This run uses the ASAP7 PDK with modified .lib files. The gates' delay, capacitance and power values were changed, so the results differ from those of the original ASAP7. The other PDK files (.lef, .gds, wire RC) are unchanged.

**config.mk**
```make
export PLATFORM = asap7
export DESIGN_NAME = feature_mem_loader
export DESIGN_NICKNAME = d
export VERILOG_FILES = /design/src/rtl/feature_mem_loader.sv
export SDC_FILE = /design/constraint.sdc
export NUM_CORES = 1
export LEC_CHECK = 0
export ABC_AREA = 1
export BUFFER_PORTS_ARGS = -buffer_cell BUFx2_ASAP7_75t_R
export CORE_UTILIZATION = 44
export CORNER = TC
export DETAILED_ROUTE_END_ITERATION = 6
export GPL_TIMING_DRIVEN = 1
export PLACE_DENSITY = 0.77
export SLEW_MARGIN = 10
export SYNTH_ARGS = -nofsm -noshare
export SYNTH_HDL_FRONTEND = slang
export SYNTH_SLANG_ARGS = --single-unit
export TC_NLDM_LIB_FILES = /design/modified/asap7sc7p5t_AO_RVT_TT_nldm_211120.lib /design/modified/asap7sc7p5t_INVBUF_RVT_TT_nldm_220122.lib /design/modified/asap7sc7p5t_OA_RVT_TT_nldm_211120.lib /design/modified/asap7sc7p5t_SIMPLE_RVT_TT_nldm_211120.lib /design/modified/asap7sc7p5t_SEQ_RVT_TT_nldm_220123.lib
```
**constraint.sdc**
```tcl
# times in ps, capacitances in fF
create_clock -name clk -period 150 [get_ports clk]
set_clock_uncertainty 10 [all_clocks]
set_input_delay 7.5 -clock clk [delete_from_list [all_inputs] [get_ports clk]]
set_output_delay 7.5 -clock clk [all_outputs]
set_load 1 [all_outputs]
```
**src/rtl/feature_mem_loader.sv**
```systemverilog
// -----------------------------------------------------------------------------
// feature_mem_loader
//
// Write-side sequencer for the scratchpad feature memory. It accepts a
// valid/ready stream of DATA_BUS_WIDTH-bit words and turns each accepted word
// into one registered write on the feature memory write port.
//
// Two fill modes are supported:
//   - full mode   : cfg_groups x cfg_lines words, written in group-major order
//                   (all lines of group 0, then all lines of group 1, ...).
//   - single mode : one word per group, always written to line cfg_line_sel.
//                   This is the line-buffer shift case.
//
// Ports
//   clk, rst        clock, synchronous active-high reset
//   start           one-cycle load request, only looked at while idle
//   cfg_groups      groups to fill (1..Tn)
//   cfg_lines       lines per group in full mode (1..KERNEL_SIZE)
//   cfg_single      1 selects single-line mode
//   cfg_line_sel    target line in single-line mode (0..KERNEL_SIZE-1)
//   s_valid/s_data  input stream word
//   s_ready         high while loading; depends on state only
//   wr_en           memory write strobe (one cycle after the handshake)
//   wr_mem_group    target group of the write
//   wr_mem_line     target line of the write
//   wr_data         data word of the write
//   busy            high while a load is in progress (LOAD and DONE)
//   done            one-cycle pulse in the cycle the last write is issued
//   cfg_err         one-cycle pulse when a start is rejected
// -----------------------------------------------------------------------------
module feature_mem_loader #(
   parameter int Tn             = 4,
   parameter int KERNEL_SIZE    = 3,
   parameter int DATA_BUS_WIDTH = 128
) (
   input  logic                      clk,
   input  logic                      rst,
   input  logic                      start,
   input  logic [3:0]                cfg_groups,
   input  logic [3:0]                cfg_lines,
   input  logic                      cfg_single,
   input  logic [3:0]                cfg_line_sel,
   input  logic                      s_valid,
   input  logic [DATA_BUS_WIDTH-1:0] s_data,
   output logic                      s_ready,
   output logic                      wr_en,
   output logic [3:0]                wr_mem_group,
   output logic [3:0]                wr_mem_line,
   output logic [DATA_BUS_WIDTH-1:0] wr_data,
   output logic                      busy,
   output logic                      done,
   output logic                      cfg_err
);

   typedef enum logic [1:0] {
      ST_IDLE = 2'd0,
      ST_LOAD = 2'd1,
      ST_DONE = 2'd2
   } state_t;

   // Limits widened to 5 bits so that Tn or KERNEL_SIZE equal to 16 still
   // compare correctly against the 4-bit configuration fields.
   localparam logic [4:0] TN_MAX = 5'(Tn);
   localparam logic [4:0] K_MAX  = 5'(KERNEL_SIZE);

   state_t                    state_q, state_d;
   logic [3:0]                grp_cnt_q, grp_cnt_d;
   logic [3:0]                line_cnt_q, line_cnt_d;
   logic [3:0]                cfg_groups_q, cfg_groups_d;
   logic [3:0]                cfg_lines_q, cfg_lines_d;
   logic                      cfg_single_q, cfg_single_d;
   logic [3:0]                cfg_line_sel_q, cfg_line_sel_d;
   logic                      wr_en_q, wr_en_d;
   logic [3:0]                wr_group_q, wr_group_d;
   logic [3:0]                wr_line_q, wr_line_d;
   logic [DATA_BUS_WIDTH-1:0] wr_data_q, wr_data_d;
   logic                      cfg_err_q, cfg_err_d;

   logic                      cfg_bad;
   logic                      last_grp;
   logic                      last_line;

   // Configuration check on the live inputs; only meaningful when start is
   // seen in IDLE.
   always_comb begin
      cfg_bad = 1'b0;
      if ((cfg_groups == 4'd0) || ({1'b0, cfg_groups} > TN_MAX)) begin
         cfg_bad = 1'b1;
      end
      if (cfg_single) begin
         if ({1'b0, cfg_line_sel} >= K_MAX) begin
            cfg_bad = 1'b1;
         end
      end else begin
         if ((cfg_lines == 4'd0) || ({1'b0, cfg_lines} > K_MAX)) begin
            cfg_bad = 1'b1;
         end
      end
   end

   assign last_grp  = (grp_cnt_q == (cfg_groups_q - 4'd1));
   assign last_line = (line_cnt_q == (cfg_lines_q - 4'd1));

   always_comb begin
      state_d        = state_q;
      grp_cnt_d      = grp_cnt_q;
      line_cnt_d     = line_cnt_q;
      cfg_groups_d   = cfg_groups_q;
      cfg_lines_d    = cfg_lines_q;
      cfg_single_d   = cfg_single_q;
      cfg_line_sel_d = cfg_line_sel_q;
      // Write port returns to all-zero in every cycle without a handshake.
      wr_en_d        = 1'b0;
      wr_group_d     = 4'd0;
      wr_line_d      = 4'd0;
      wr_data_d      = '0;
      cfg_err_d      = 1'b0;

      case (state_q)
         ST_IDLE: begin
            if (start) begin
               if (cfg_bad) begin
                  cfg_err_d = 1'b1;
               end else begin
                  cfg_groups_d   = cfg_groups;
                  cfg_lines_d    = cfg_lines;
                  cfg_single_d   = cfg_single;
                  cfg_line_sel_d = cfg_line_sel;
                  grp_cnt_d      = 4'd0;
                  line_cnt_d     = 4'd0;
                  state_d        = ST_LOAD;
               end
            end
         end

         ST_LOAD: begin
            // s_ready is high for the whole of LOAD, so s_valid alone
            // marks a handshake here.
            if (s_valid) begin
               wr_en_d    = 1'b1;
               wr_group_d = grp_cnt_q;
               wr_line_d  = cfg_single_q ? cfg_line_sel_q : line_cnt_q;
               wr_data_d  = s_data;

               if (last_grp && (cfg_single_q || last_line)) begin
                  state_d = ST_DONE;
               end

               if (cfg_single_q) begin
                  grp_cnt_d = grp_cnt_q + 4'd1;
               end else if (last_line) begin
                  line_cnt_d = 4'd0;
                  grp_cnt_d  = grp_cnt_q + 4'd1;
               end else begin
                  line_cnt_d = line_cnt_q + 4'd1;
               end
            end
         end

         ST_DONE: begin
            state_d = ST_IDLE;
         end

         default: begin
            state_d = ST_IDLE;
         end
      endcase
   end

   always_ff @(posedge clk) begin
      if (rst) begin
         state_q        <= ST_IDLE;
         grp_cnt_q      <= 4'd0;
         line_cnt_q     <= 4'd0;
         cfg_groups_q   <= 4'd0;
         cfg_lines_q    <= 4'd0;
         cfg_single_q   <= 1'b0;
         cfg_line_sel_q <= 4'd0;
         wr_en_q        <= 1'b0;
         wr_group_q     <= 4'd0;
         wr_line_q      <= 4'd0;
         wr_data_q      <= '0;
         cfg_err_q      <= 1'b0;
      end else begin
         state_q        <= state_d;
         grp_cnt_q      <= grp_cnt_d;
         line_cnt_q     <= line_cnt_d;
         cfg_groups_q   <= cfg_groups_d;
         cfg_lines_q    <= cfg_lines_d;
         cfg_single_q   <= cfg_single_d;
         cfg_line_sel_q <= cfg_line_sel_d;
         wr_en_q        <= wr_en_d;
         wr_group_q     <= wr_group_d;
         wr_line_q      <= wr_line_d;
         wr_data_q      <= wr_data_d;
         cfg_err_q      <= cfg_err_d;
      end
   end

   assign s_ready      = (state_q == ST_LOAD);
   assign busy         = (state_q != ST_IDLE);
   assign done         = (state_q == ST_DONE);
   assign cfg_err      = cfg_err_q;
   assign wr_en        = wr_en_q;
   assign wr_mem_group = wr_group_q;
   assign wr_mem_line  = wr_line_q;
   assign wr_data      = wr_data_q;

endmodule

```
**asap7_excerpts/config.mk**
```make
# From asap7/config.mk (excerpt)
# A value set with ?= is a default, which the design's own settings replace.
export DONT_USE_CELLS          = *x1p*_ASAP7* *xp*_ASAP7*
export DONT_USE_CELLS          += SDF* ICG*
export PLACE_DENSITY ?= 0.60
export MIN_ROUTING_LAYER       ?= M2
export MIN_CLK_ROUTING_LAYER   ?= M4
export MAX_ROUTING_LAYER       ?= M7
```
**asap7_excerpts/tech.lef**
```lef
# From asap7/lef/asap7_tech_1x_201209.lef (excerpt)
LAYER M2
  TYPE ROUTING ;
  DIRECTION HORIZONTAL ;
  WIDTH 0.018 ;
  PITCH 0.045 0.036 ;
END M2
LAYER M3
  TYPE ROUTING ;
  DIRECTION VERTICAL ;
  PITCH 0.036 ;
  WIDTH 0.018 ;
END M3
LAYER M4
  TYPE ROUTING ;
  DIRECTION HORIZONTAL ;
  PITCH 0.048 ;
  WIDTH 0.024 ;
END M4
LAYER M5
  TYPE ROUTING ;
  DIRECTION VERTICAL ;
  PITCH 0.048 ;
  WIDTH 0.024 ;
END M5
LAYER M6
  TYPE ROUTING ;
  DIRECTION HORIZONTAL ;
  PITCH 0.064 ;
  WIDTH 0.032 ;
END M6
LAYER M7
  TYPE ROUTING ;
  DIRECTION VERTICAL ;
  PITCH 0.064 ;
  WIDTH 0.032 ;
  TYPE ROUTING ;
  DIRECTION VERTICAL ;
END M7
# From asap7/lef/asap7sc7p5t_28_R_1x_220121a.lef (excerpt)
SITE asap7sc7p5t
  CLASS CORE ;
  SIZE 0.054 BY 0.270 ;
END asap7sc7p5t
```
**asap7_excerpts/setRC.tcl**
```tcl
# From asap7/setRC.tcl (excerpt)
# Resistance in kohm and capacitance in fF, per um of wire. Final timing uses extracted values instead.
set_layer_rc -layer M2 -resistance 4.62311E-02 -capacitance 1.84542E-01
set_layer_rc -layer M3 -resistance 3.63251E-02 -capacitance 1.53955E-01
set_layer_rc -layer M4 -resistance 2.03083E-02 -capacitance 1.89434E-01
set_layer_rc -layer M5 -resistance 1.93005E-02 -capacitance 1.71593E-01
set_layer_rc -layer M6 -resistance 1.18619E-02 -capacitance 1.76146E-01
set_layer_rc -layer M7 -resistance 1.25311E-02 -capacitance 1.47030E-01
set_wire_rc -signal -resistance 3.23151E-02 -capacitance 1.73323E-01
set_wire_rc -clock -resistance 5.13971E-02 -capacitance 1.44549E-01
```
**asap7_excerpts/modified/cells.lib**
```liberty
/* Modified .lib (not the original ASAP7 values) */
/* An excerpt, not the whole library; the values are the modified ones that the flow read. Cells:
   for some kinds of gate, the type with the most instances after synthesis. It also covers part of
   the worst setup path after synthesis. Delay tables are given for some arcs of that path, cut to
   the rows and columns near its slews and loads. The other tables are samples, cut to their first
   index points. All files have the units and conditions of the first. Everything else is left out.
   */
/* /design/modified/asap7sc7p5t_AO_RVT_TT_nldm_211120.lib (modified) */
library (asap7sc7p5t_AO_RVT_TT_nldm_211120) {
  delay_model : table_lookup;
  capacitive_load_unit (1,ff);
  leakage_power_unit : "1pW";
  time_unit : "1ps";
  voltage_unit : "1V";
  input_threshold_pct_fall : 50;
  input_threshold_pct_rise : 50;
  nom_voltage : 0.7;
  output_threshold_pct_fall : 50;
  output_threshold_pct_rise : 50;
  slew_lower_threshold_pct_fall : 10;
  slew_lower_threshold_pct_rise : 10;
  slew_upper_threshold_pct_fall : 90;
  slew_upper_threshold_pct_rise : 90;
  lu_table_template (delay_template_7x7_x1) {
    variable_1 : input_net_transition;
    variable_2 : total_output_net_capacitance;
  }
  cell (AOI21x1_ASAP7_75t_R) {
    area : 0.11664;
    leakage_power () {
      value : 74.9058;
    }
    pin (Y) {
      direction : output;
      function : "(!A1 * !B) + (!A2 * !B)";
      timing () {
        related_pin : "A1";
        timing_sense : negative_unate;
        timing_type : combinational;
        cell_rise (delay_template_7x7_x1) {
          index_1 ("5, 10");
          index_2 ("0.36, 0.72");
          values ( \
            "4.52319, 5.36909", \
            "5.21362, 6.05149" \
          );
        }
      }
    }
    pin (A1) {
      direction : input;
      capacitance : 1.05689;
      rise_capacitance : 1.04389;
      fall_capacitance : 1.05689;
    }
    pin (A2) {
      direction : input;
      capacitance : 0.915125;
      rise_capacitance : 0.915125;
      fall_capacitance : 0.914342;
    }
    pin (B) {
      direction : input;
      capacitance : 1.07765;
      rise_capacitance : 1.07765;
      fall_capacitance : 1.07578;
    }
  }
}
/* /design/modified/asap7sc7p5t_INVBUF_RVT_TT_nldm_220122.lib (modified) */
library (asap7sc7p5t_INVBUF_RVT_TT_nldm_211120) {
  lu_table_template (delay_template_7x7_x1) {
    variable_1 : input_net_transition;
    variable_2 : total_output_net_capacitance;
  }
  power_lut_template (power_template_7x7_x1) {
    variable_1 : input_transition_time;
    variable_2 : total_output_net_capacitance;
  }
  cell (BUFx2_ASAP7_75t_R) {
    area : 0.0729;
    leakage_power () {
      value : 69.5773;
    }
    pin (Y) {
      direction : output;
      function : "A";
    }
    pin (A) {
      direction : input;
      capacitance : 0.400709;
      rise_capacitance : 0.400709;
      fall_capacitance : 0.400672;
    }
  }
  cell (BUFx3_ASAP7_75t_R) {
    area : 0.08748;
    pin (Y) {
      direction : output;
      function : "A";
      timing () {
        related_pin : "A";
        timing_sense : positive_unate;
        timing_type : combinational;
        cell_rise (delay_template_7x7_x1) {
          index_1 ("10, 20");
          index_2 ("2.88, 5.76, 11.52");
          values ( \
            "18.3329, 22.2985, 29.7102", \
            "21.4044, 25.3433, 32.6755" \
          );
        }
      }
    }
    pin (A) {
      direction : input;
      capacitance : 0.472193;
      rise_capacitance : 0.472193;
      fall_capacitance : 0.472174;
    }
  }
  cell (INVx1_ASAP7_75t_R) {
    area : 0.04374;
    leakage_power () {
      value : 28.6489;
    }
    pin (Y) {
      direction : output;
      function : "!A";
      timing () {
        related_pin : "A";
        timing_sense : negative_unate;
        timing_type : combinational;
        cell_rise (delay_template_7x7_x1) {
          index_1 ("20, 40");
          index_2 ("0.72, 1.44, 2.88");
          values ( \
            "8.81083, 11.6041, 16.0851", \
            "11.9243, 15.7309, 21.4594" \
          );
        }
      }
      internal_power () {
        related_pin : "A";
        rise_power (power_template_7x7_x1) {
          index_1 ("5, 10, 20");
          index_2 ("0.72, 1.44");
          values ( \
            "0.114281, 0.117272", \
            "0.109263, 0.112084", \
            "0.107503, 0.109286" \
          );
        }
      }
    }
    pin (A) {
      direction : input;
      capacitance : 0.613729;
      rise_capacitance : 0.613729;
      fall_capacitance : 0.613451;
    }
  }
}
/* /design/modified/asap7sc7p5t_OA_RVT_TT_nldm_211120.lib (modified) */
library (asap7sc7p5t_OA_RVT_TT_nldm_211120) {
  lu_table_template (delay_template_7x7_x1) {
    variable_1 : input_net_transition;
    variable_2 : total_output_net_capacitance;
  }
  cell (OAI21x1_ASAP7_75t_R) {
    area : 0.11664;
    leakage_power () {
      value : 61.6374;
    }
    pin (Y) {
      direction : output;
      function : "(!A1 * !A2) + (!B)";
      timing () {
        related_pin : "A1";
        timing_sense : negative_unate;
        timing_type : combinational;
        cell_rise (delay_template_7x7_x1) {
          index_1 ("5, 10, 20");
          index_2 ("0.72, 1.44");
          values ( \
            "5.68238, 7.24977", \
            "6.51673, 8.09985", \
            "8.24736, 9.91265" \
          );
        }
      }
    }
    pin (A1) {
      direction : input;
      capacitance : 1.00116;
      rise_capacitance : 1.00116;
      fall_capacitance : 0.987345;
    }
    pin (A2) {
      direction : input;
      capacitance : 0.857247;
      rise_capacitance : 0.857247;
      fall_capacitance : 0.85718;
    }
    pin (B) {
      direction : input;
      capacitance : 1.12562;
      rise_capacitance : 1.1237;
      fall_capacitance : 1.12562;
    }
  }
}
/* /design/modified/asap7sc7p5t_SIMPLE_RVT_TT_nldm_211120.lib (modified) */
library (asap7sc7p5t_SIMPLE_RVT_TT_nldm_211120) {
  lu_table_template (delay_template_7x7_x1) {
    variable_1 : input_net_transition;
    variable_2 : total_output_net_capacitance;
  }
  power_lut_template (power_template_7x7_x1) {
    variable_1 : input_transition_time;
    variable_2 : total_output_net_capacitance;
  }
  cell (AND3x1_ASAP7_75t_R) {
    area : 0.08748;
    leakage_power () {
      value : 53.4028;
    }
    pin (Y) {
      direction : output;
      function : "(A * B * C)";
      timing () {
        related_pin : "A";
        timing_sense : positive_unate;
        timing_type : combinational;
        cell_rise (delay_template_7x7_x1) {
          index_1 ("10, 20, 40");
          index_2 ("0.72, 1.44, 2.88");
          values ( \
            "12.0635, 14.0549, 17.38", \
            "13.5539, 15.488, 18.8458", \
            "16.0878, 18.08, 21.4804" \
          );
        }
      }
      internal_power () {
        related_pin : "C";
        rise_power (power_template_7x7_x1) {
          index_1 ("5, 10");
          index_2 ("0.72, 1.44");
          values ( \
            "0.104803, 0.109375", \
            "0.101357, 0.105719" \
          );
        }
      }
    }
    pin (A) {
      direction : input;
      capacitance : 0.53078;
      rise_capacitance : 0.530192;
      fall_capacitance : 0.53078;
    }
    pin (B) {
      direction : input;
      capacitance : 0.497714;
      rise_capacitance : 0.497714;
      fall_capacitance : 0.486991;
    }
    pin (C) {
      direction : input;
      capacitance : 0.497061;
      rise_capacitance : 0.497061;
      fall_capacitance : 0.485349;
    }
  }
  cell (NAND2x1_ASAP7_75t_R) {
    area : 0.08748;
    leakage_power () {
      value : 62.9525;
    }
    pin (Y) {
      direction : output;
      function : "(!A) + (!B)";
      timing () {
        related_pin : "A";
        timing_sense : negative_unate;
        timing_type : combinational;
        cell_rise (delay_template_7x7_x1) {
          index_1 ("5, 10, 20");
          index_2 ("0.72, 1.44, 2.88");
          values ( \
            "6.84889, 8.80526, 12.621", \
            "7.98105, 10.0016, 13.8047", \
            "10.3955, 12.378, 16.2281" \
          );
        }
      }
    }
    pin (A) {
      direction : input;
      capacitance : 0.683226;
      rise_capacitance : 0.683226;
      fall_capacitance : 0.65824;
    }
    pin (B) {
      direction : input;
      capacitance : 0.683328;
      rise_capacitance : 0.682302;
      fall_capacitance : 0.683328;
    }
  }
  cell (NOR2x1_ASAP7_75t_R) {
    area : 0.08748;
    leakage_power () {
      value : 43.4933;
    }
    pin (Y) {
      direction : output;
      function : "(!A * !B)";
      timing () {
        related_pin : "A";
        timing_sense : negative_unate;
        timing_type : combinational;
        cell_rise (delay_template_7x7_x1) {
          index_1 ("5, 10");
          index_2 ("0.72, 1.44");
          values ( \
            "8.26157, 10.759", \
            "9.60001, 12.1172" \
          );
        }
      }
    }
    pin (A) {
      direction : input;
      capacitance : 0.75102;
      rise_capacitance : 0.722807;
      fall_capacitance : 0.75102;
    }
    pin (B) {
      direction : input;
      capacitance : 0.762885;
      rise_capacitance : 0.762885;
      fall_capacitance : 0.761033;
    }
  }
  cell (OR3x1_ASAP7_75t_R) {
    area : 0.08748;
    leakage_power () {
      value : 70.1384;
    }
    pin (Y) {
      direction : output;
      function : "(A) + (B) + (C)";
      timing () {
        related_pin : "A";
        timing_sense : positive_unate;
        timing_type : combinational;
        cell_rise (delay_template_7x7_x1) {
          index_1 ("5, 10, 20");
          index_2 ("0.72, 1.44, 2.88");
          values ( \
            "9.57938, 11.7828, 15.9701", \
            "10.7859, 12.9851, 17.1791", \
            "12.8559, 15.0605, 19.259" \
          );
        }
      }
    }
    pin (A) {
      direction : input;
      capacitance : 0.603339;
      rise_capacitance : 0.603339;
      fall_capacitance : 0.6012;
    }
    pin (B) {
      direction : input;
      capacitance : 0.564123;
      rise_capacitance : 0.552578;
      fall_capacitance : 0.564123;
    }
    pin (C) {
      direction : input;
      capacitance : 0.564415;
      rise_capacitance : 0.551792;
      fall_capacitance : 0.564415;
    }
  }
  cell (XOR2x2_ASAP7_75t_R) {
    area : 0.16038;
    leakage_power () {
      value : 88.5391;
    }
    pin (Y) {
      direction : output;
      function : "(A * !B) + (!A * B)";
      timing () {
        related_pin : "A";
        timing_sense : positive_unate;
        timing_type : combinational;
        when : "!B";
        cell_rise (delay_template_7x7_x1) {
          index_1 ("5, 10");
          index_2 ("1.44, 2.88, 5.76");
          values ( \
            "18.1419, 21.2187, 26.4918", \
            "19.0919, 22.1666, 27.4396" \
          );
        }
      }
    }
    pin (A) {
      direction : input;
      capacitance : 0.819545;
      rise_capacitance : 0.746841;
      fall_capacitance : 0.819545;
    }
    pin (B) {
      direction : input;
      capacitance : 0.865108;
      rise_capacitance : 0.865108;
      fall_capacitance : 0.85826;
    }
  }
}
/* /design/modified/asap7sc7p5t_SEQ_RVT_TT_nldm_220123.lib (modified) */
library (asap7sc7p5t_SEQ_RVT_TT_nldm_220123) {
  lu_table_template (delay_template_7x7) {
    variable_1 : input_net_transition;
    variable_2 : total_output_net_capacitance;
  }
  power_lut_template (passive_power_template_7x1) {
    variable_1 : input_transition_time;
  }
  cell (DFFHQNx1_ASAP7_75t_R) {
    area : 0.2916;
    leakage_power () {
      value : 114.868;
    }
    pin (QN) {
      direction : output;
      function : "IQN";
      timing () {
        related_pin : "CLK";
        timing_sense : non_unate;
        timing_type : rising_edge;
        cell_fall (delay_template_7x7) {
          index_1 ("5, 10");
          index_2 ("2.88, 5.76");
          values ( \
            "34.188, 41.3953", \
            "35.1962, 42.4037" \
          );
        }
      }
    }
    pin (CLK) {
      direction : input;
      capacitance : 0.327568;
      rise_capacitance : 0.327382;
      fall_capacitance : 0.327568;
      internal_power () {
        when : "(!D * !QN)";
        fall_power (passive_power_template_7x1) {
          index_1 ("5, 10, 20");
          values ( \
            "0.677128, 0.673078, 0.666117" \
          );
        }
      }
    }
    pin (D) {
      direction : input;
      capacitance : 0.385587;
      rise_capacitance : 0.385587;
      fall_capacitance : 0.383437;
    }
    ff (IQN,IQNN) {
      clocked_on : "CLK";
      next_state : "!D";
    }
  }
}
```
# results with the modified .lib
Cells and area after synthesis, for the excerpt's cell types
{"cell_type": "INVx1", "n": 165, "total_area_um2": 7.217}
{"cell_type": "DFFHQNx1", "n": 161, "total_area_um2": 46.948}
{"cell_type": "AND3x1", "n": 142, "total_area_um2": 12.422}
{"cell_type": "NAND2x1", "n": 38, "total_area_um2": 3.324}
{"cell_type": "BUFx2", "n": 23, "total_area_um2": 1.677}
{"cell_type": "BUFx3", "n": 17, "total_area_um2": 1.487}
{"cell_type": "NOR2x1", "n": 16, "total_area_um2": 1.400}
{"cell_type": "AOI21x1", "n": 14, "total_area_um2": 1.633}
{"cell_type": "OAI21x1", "n": 13, "total_area_um2": 1.516}
{"cell_type": "XOR2x2", "n": 3, "total_area_um2": 0.481}
{"cell_type": "OR3x1", "n": 1, "total_area_um2": 0.087}
{"cell_type": "other types (12)", "n": 72, "total_area_um2": 8.500}
{"cell_type": "all cells", "n": 665, "total_area_um2": 86.693}

Cell delays on the worst setup path before layout
No wires, ideal clock.
{"block": "synth_path_start", "path_type": "register to register", "launch_clock_arrival_ps": 0.0}
{"cell_type": "DFFHQNx1", "pins": "CLK to QN", "edges": "rise to fall", "in_slew_ps": 0.0, "output_load_fF": 3.32, "cell_delay_ps": 34.3}
{"cell_type": "INVx1", "pins": "A to Y", "edges": "fall to rise", "in_slew_ps": 21.9, "output_load_fF": 1.53, "cell_delay_ps": 12.3}
{"cell_type": "AND3x1", "pins": "A to Y", "edges": "rise to rise", "in_slew_ps": 14.5, "output_load_fF": 0.75, "cell_delay_ps": 12.8}
{"cell_type": "BUFx4f", "pins": "A to Y", "edges": "rise to rise", "in_slew_ps": 6.9, "output_load_fF": 4.38, "cell_delay_ps": 17.7}
{"cell_type": "BUFx6f", "pins": "A to Y", "edges": "rise to rise", "in_slew_ps": 13.0, "output_load_fF": 4.84, "cell_delay_ps": 17.9}
{"cell_type": "BUFx3", "pins": "A to Y", "edges": "rise to rise", "in_slew_ps": 10.8, "output_load_fF": 5.30, "cell_delay_ps": 21.9}
{"cell_type": "AND3x1", "pins": "A to Y", "edges": "rise to rise", "in_slew_ps": 18.5, "output_load_fF": 0.39, "cell_delay_ps": 12.4}
{"block": "synth_path_end", "t_arrival_ps": 129.3, "required_ps": 133.1, "path_slack_ps": 3.8}

# results with the modified .lib
==> impl_metrics.py <==
metrics = {
    "final_layout": {
        "fin_util": 0.817,
        "nNetsFinal": 1593,
        "register_area_sq_um": 46.9,
        "layout.cells.non_filler": 1563,
        "n_antenna_cell": 0,
        "drive_gt1_frac": 0.617,
        "multi_input_area_sq_um": 28.4,
        "areaGrowthSynthToFinish_pct": 81.4,
        "n_fill_cell": 621,
    },
    "power": {
        "p_int_w": 0.00237,
        "powerDensity_mw_per_mm2": 19800,
        "finalPower_w": 0.00311,
        "p_clk_frac": 0.295,
        "p_leak_nw": 86.0,
        "p_sw_w": 0.000740,
        "p_comb_frac": 0.188,
        "swShare": 0.238,
        "ir_drop_mv": 7.72,
        "p_seq_frac": 0.516,
    },
    "clocking": {
        "clk_latency_ps": 71,
        "clk_pin_slew_worst_paths_ps": 15,
        "clock_path_buffers": 2,
        "numCtsBuffers": 17,
        "cts.sinks": 161,
        "h-tree-depth": 4,
        "root_buffer": "BUFx4",
        "cts_tree": "done",
    },
    "yosys": {
        "synth-compound-area-share": 0.0725,
        "yosysMostFrequentCell": "INVx1",
        "ys_top_cells_by_count": "INVx1, DFFHQNx1, AND3x1",
        "syn_area_per_cell_sq_um": 0.130,
        "synthCells": 665,
        "async_reset_ff_frac": 0,
        "synth_cell_types": 23,
        "yosys-top-cells-area": "DFFHQNx1, AND3x1, INVx1",
        "synth-adder-area-share": 0,
        "syn_nets": 810,
        "yosys.area_share.xor_xnor": 0.00925,
        "ys_ff_latch": 161,
        "synth_top_area_cell": "DFFHQNx1",
        "synthFlopType": "DFFHQNx1",
        "yosys.area_share.simple": 0.234,
        "ys_seq_area_frac": 0.542,
        "ys_warn_count": 1,
        "synth_top_area_frac": 0.542,
        "netlist_area_sq_um": 86.7,
        "synth_comb_area_leader": "simple AND/OR/NAND/NOR gates",
    },
    "global_route": {
        "grtUsagem4": 0.0458,
        "busiest_layer": "M2",
        "track_usage": 0.116,
        "use_m2": 0.247,
        "grt_pass1_vias": 7467,
        "m3_usage": 0.230,
        "grt_overflow": 0,
        "grt_pass1_wl_um": 3790,
        "grt_max_degree": 52,
    },
    "detailed_routing": {
        "dr.pass1.iters": 4,
        "dr_total_vias": 9572,
        "drtIter0Drc": 162,
        "routed_wl_um": 3490,
        "ant_nets": 0,
        "vias_per_cell": 6.12,
        "post_drt_wl_per_cell_um": 2.23,
        "drc_errors": 0,
    },
    "setup_path": {
        "startpoint_type": "flop",
        "cp.depth": 9,
        "worstPathArrival_ps": 221,
        "path_cells": "BUFx6f -> BUFx3 -> BUFx6f -> AND3x4 -> AOI21x1 -> INVx2 -> NAND2x2 -> NAND2x2 -> AOI21x1",
        "cpMaxStageDelayCell": "DFFHQNx1",
        "critPathTopFamily": "buffers and inverters",
        "cp-end-kind": "flop",
        "cp_slowest_stage_delay_ps": 34,
        "cp_data_required_time_ps": 201,
        "worstSetupPathType": "reg2reg",
        "critPathMaxFanout": 5,
        "r2r_cells": 9,
        "crit_buf_inv": 4,
    },
    "sta": {
        "grt_setup_unrepaired": "true",
        "finalCriticalPeriod_ps": 170,
        "tightest_slew_ps": 77.2,
        "hold_ws_ps": -27.7,
        "fin_crit_sh": 1.13,
        "finalSetupViolations": 88,
        "finalWorstSetupSlack_ps": -20.1,
        "drv_slew": 0,
        "hold_viol_final": 68,
        "timing.fmax_mhz": 5880,
        "slew_headroom": 0.759,
    },
    "status": {
        "outcome": "finished with violations",
        "violations": "hold timing, setup timing",
    },
    "worst_hold_path": {
        "hold_depth": 4,
        "holdCritPathClass": "in2reg",
    },
    "floorplanning": {
        "start_util": 0.450,
        "dieArea_sq_um": 257,
        "ioPinCount": 286,
        "row_count": 51,
        "die_height_um": 16.0,
        "die_w_um": 16.0,
        "coreArea_sq_um": 193,
    },
    "placement": {
        "dpl_worst_slack_ps": 4.44,
        "gp_congestion": 0.543,
        "hpwlAfterDp_um": 1510,
        "placed_cells": 1022,
        "io_buffers": 285,
    },
    "job": {
        "cap_violations": 0,
    },
}
-- power by group through the flow --
stage	Sequential, W	Clock, W	Combinational, W
6_report	0.00161	0.000918	0.000586
5_1_grt	0.00160	0.000954	0.000605
4_1_cts	0.00160	0.000906	0.000385
3_5_place_dp	0.00165	0	0.000278
3_3_place_gp	0.00165	0	0.000277
2_1_floorplan	0.00164	0	0.000179
-- metrics by stage --
step	cell area (sq um)	setup TNS [ps]
final	157	-865
after floorplan	86.7	0
after global placement	108	0
after detailed placement	108	0
after CTS	131	-53.4
after global routing	157	-1275
-- sequential cells by signal (all words and copies together) (netlist names) --
signal	cells
wr_data	128
cfg_groups_q	4
cfg_line_sel_q	4
cfg_lines_q	4
grp_cnt_q	4
line_cnt_q	4
wr_mem_group	4
wr_mem_line	4
state_q	2
cfg_err	1
cfg_single_q	1
wr_en	1
-- tightest hold or removal path, cell delays in order --
cell    delay (ps)
BUFx2           14
BUFx2           16
BUFx2           16
AND3x1           8
-- layer usage --
layer,wire (um),vias to the layer above
M3,1740,968
M7,0,-
M5,199,4
M1,-,3577
M2,1070,4811
M6,1,0
M4,472,212
-- logic make-up (layout without fill, tap and decap cells) --
family          after synthesis  after routing
compound gates               55             55
xor+xnor                      5              5
buf+inv                     218           1011
flops                       161            161
simple gates                226            229
-- worst paths after layout --
| kind | from | end | slack [ps] |
|---|---|---|---|
| worst max-delay path | state_q[0] | line_cnt_q[3] | -20 |
| worst min-delay path | s_data[106] | wr_data[106] | -28 |
| worst max register to register | state_q[0] | line_cnt_q[3] | -20 |
| worst min register to register | cfg_groups_q[3] | cfg_groups_q[3] | 28 |
-- placed cells by master, fill, tap and decap left out, drive strengths merged --
cell type	count
OR3	1
AND3	142
XNOR2	2
NAND3	6
OA211	12
BUF	832
XOR2	3
NAND2	43
AOI211	2
AO21	9
CKINVDC	5
OA21	3
OAI21	13
DFFHQN	161
AOI21	14
AOI22	2
INV	174
AND2	21
NOR2	16
-- timing repair --
item,in CTS,in global routing
cloned,0,17
pin swaps,2,10
gates resized for setup,28,74
endpoints found under the hold margin,161,161
hold buffers,214,262
endpoints found under the setup margin,3,160
setup buffers,5,11
-- final cells by class --
cell class                      instances  area share
Clock buffer                           18      0.0242
Inverter                              165      0.0463
Multi-Input combinational cell        289       0.180
Sequential cell                       161       0.298
Clock inverter                         14      0.0153
Timing Repair Buffer                  814       0.416
Tap cell                              102      0.0189
Note: power is estimated with default switching activity, not from simulation.
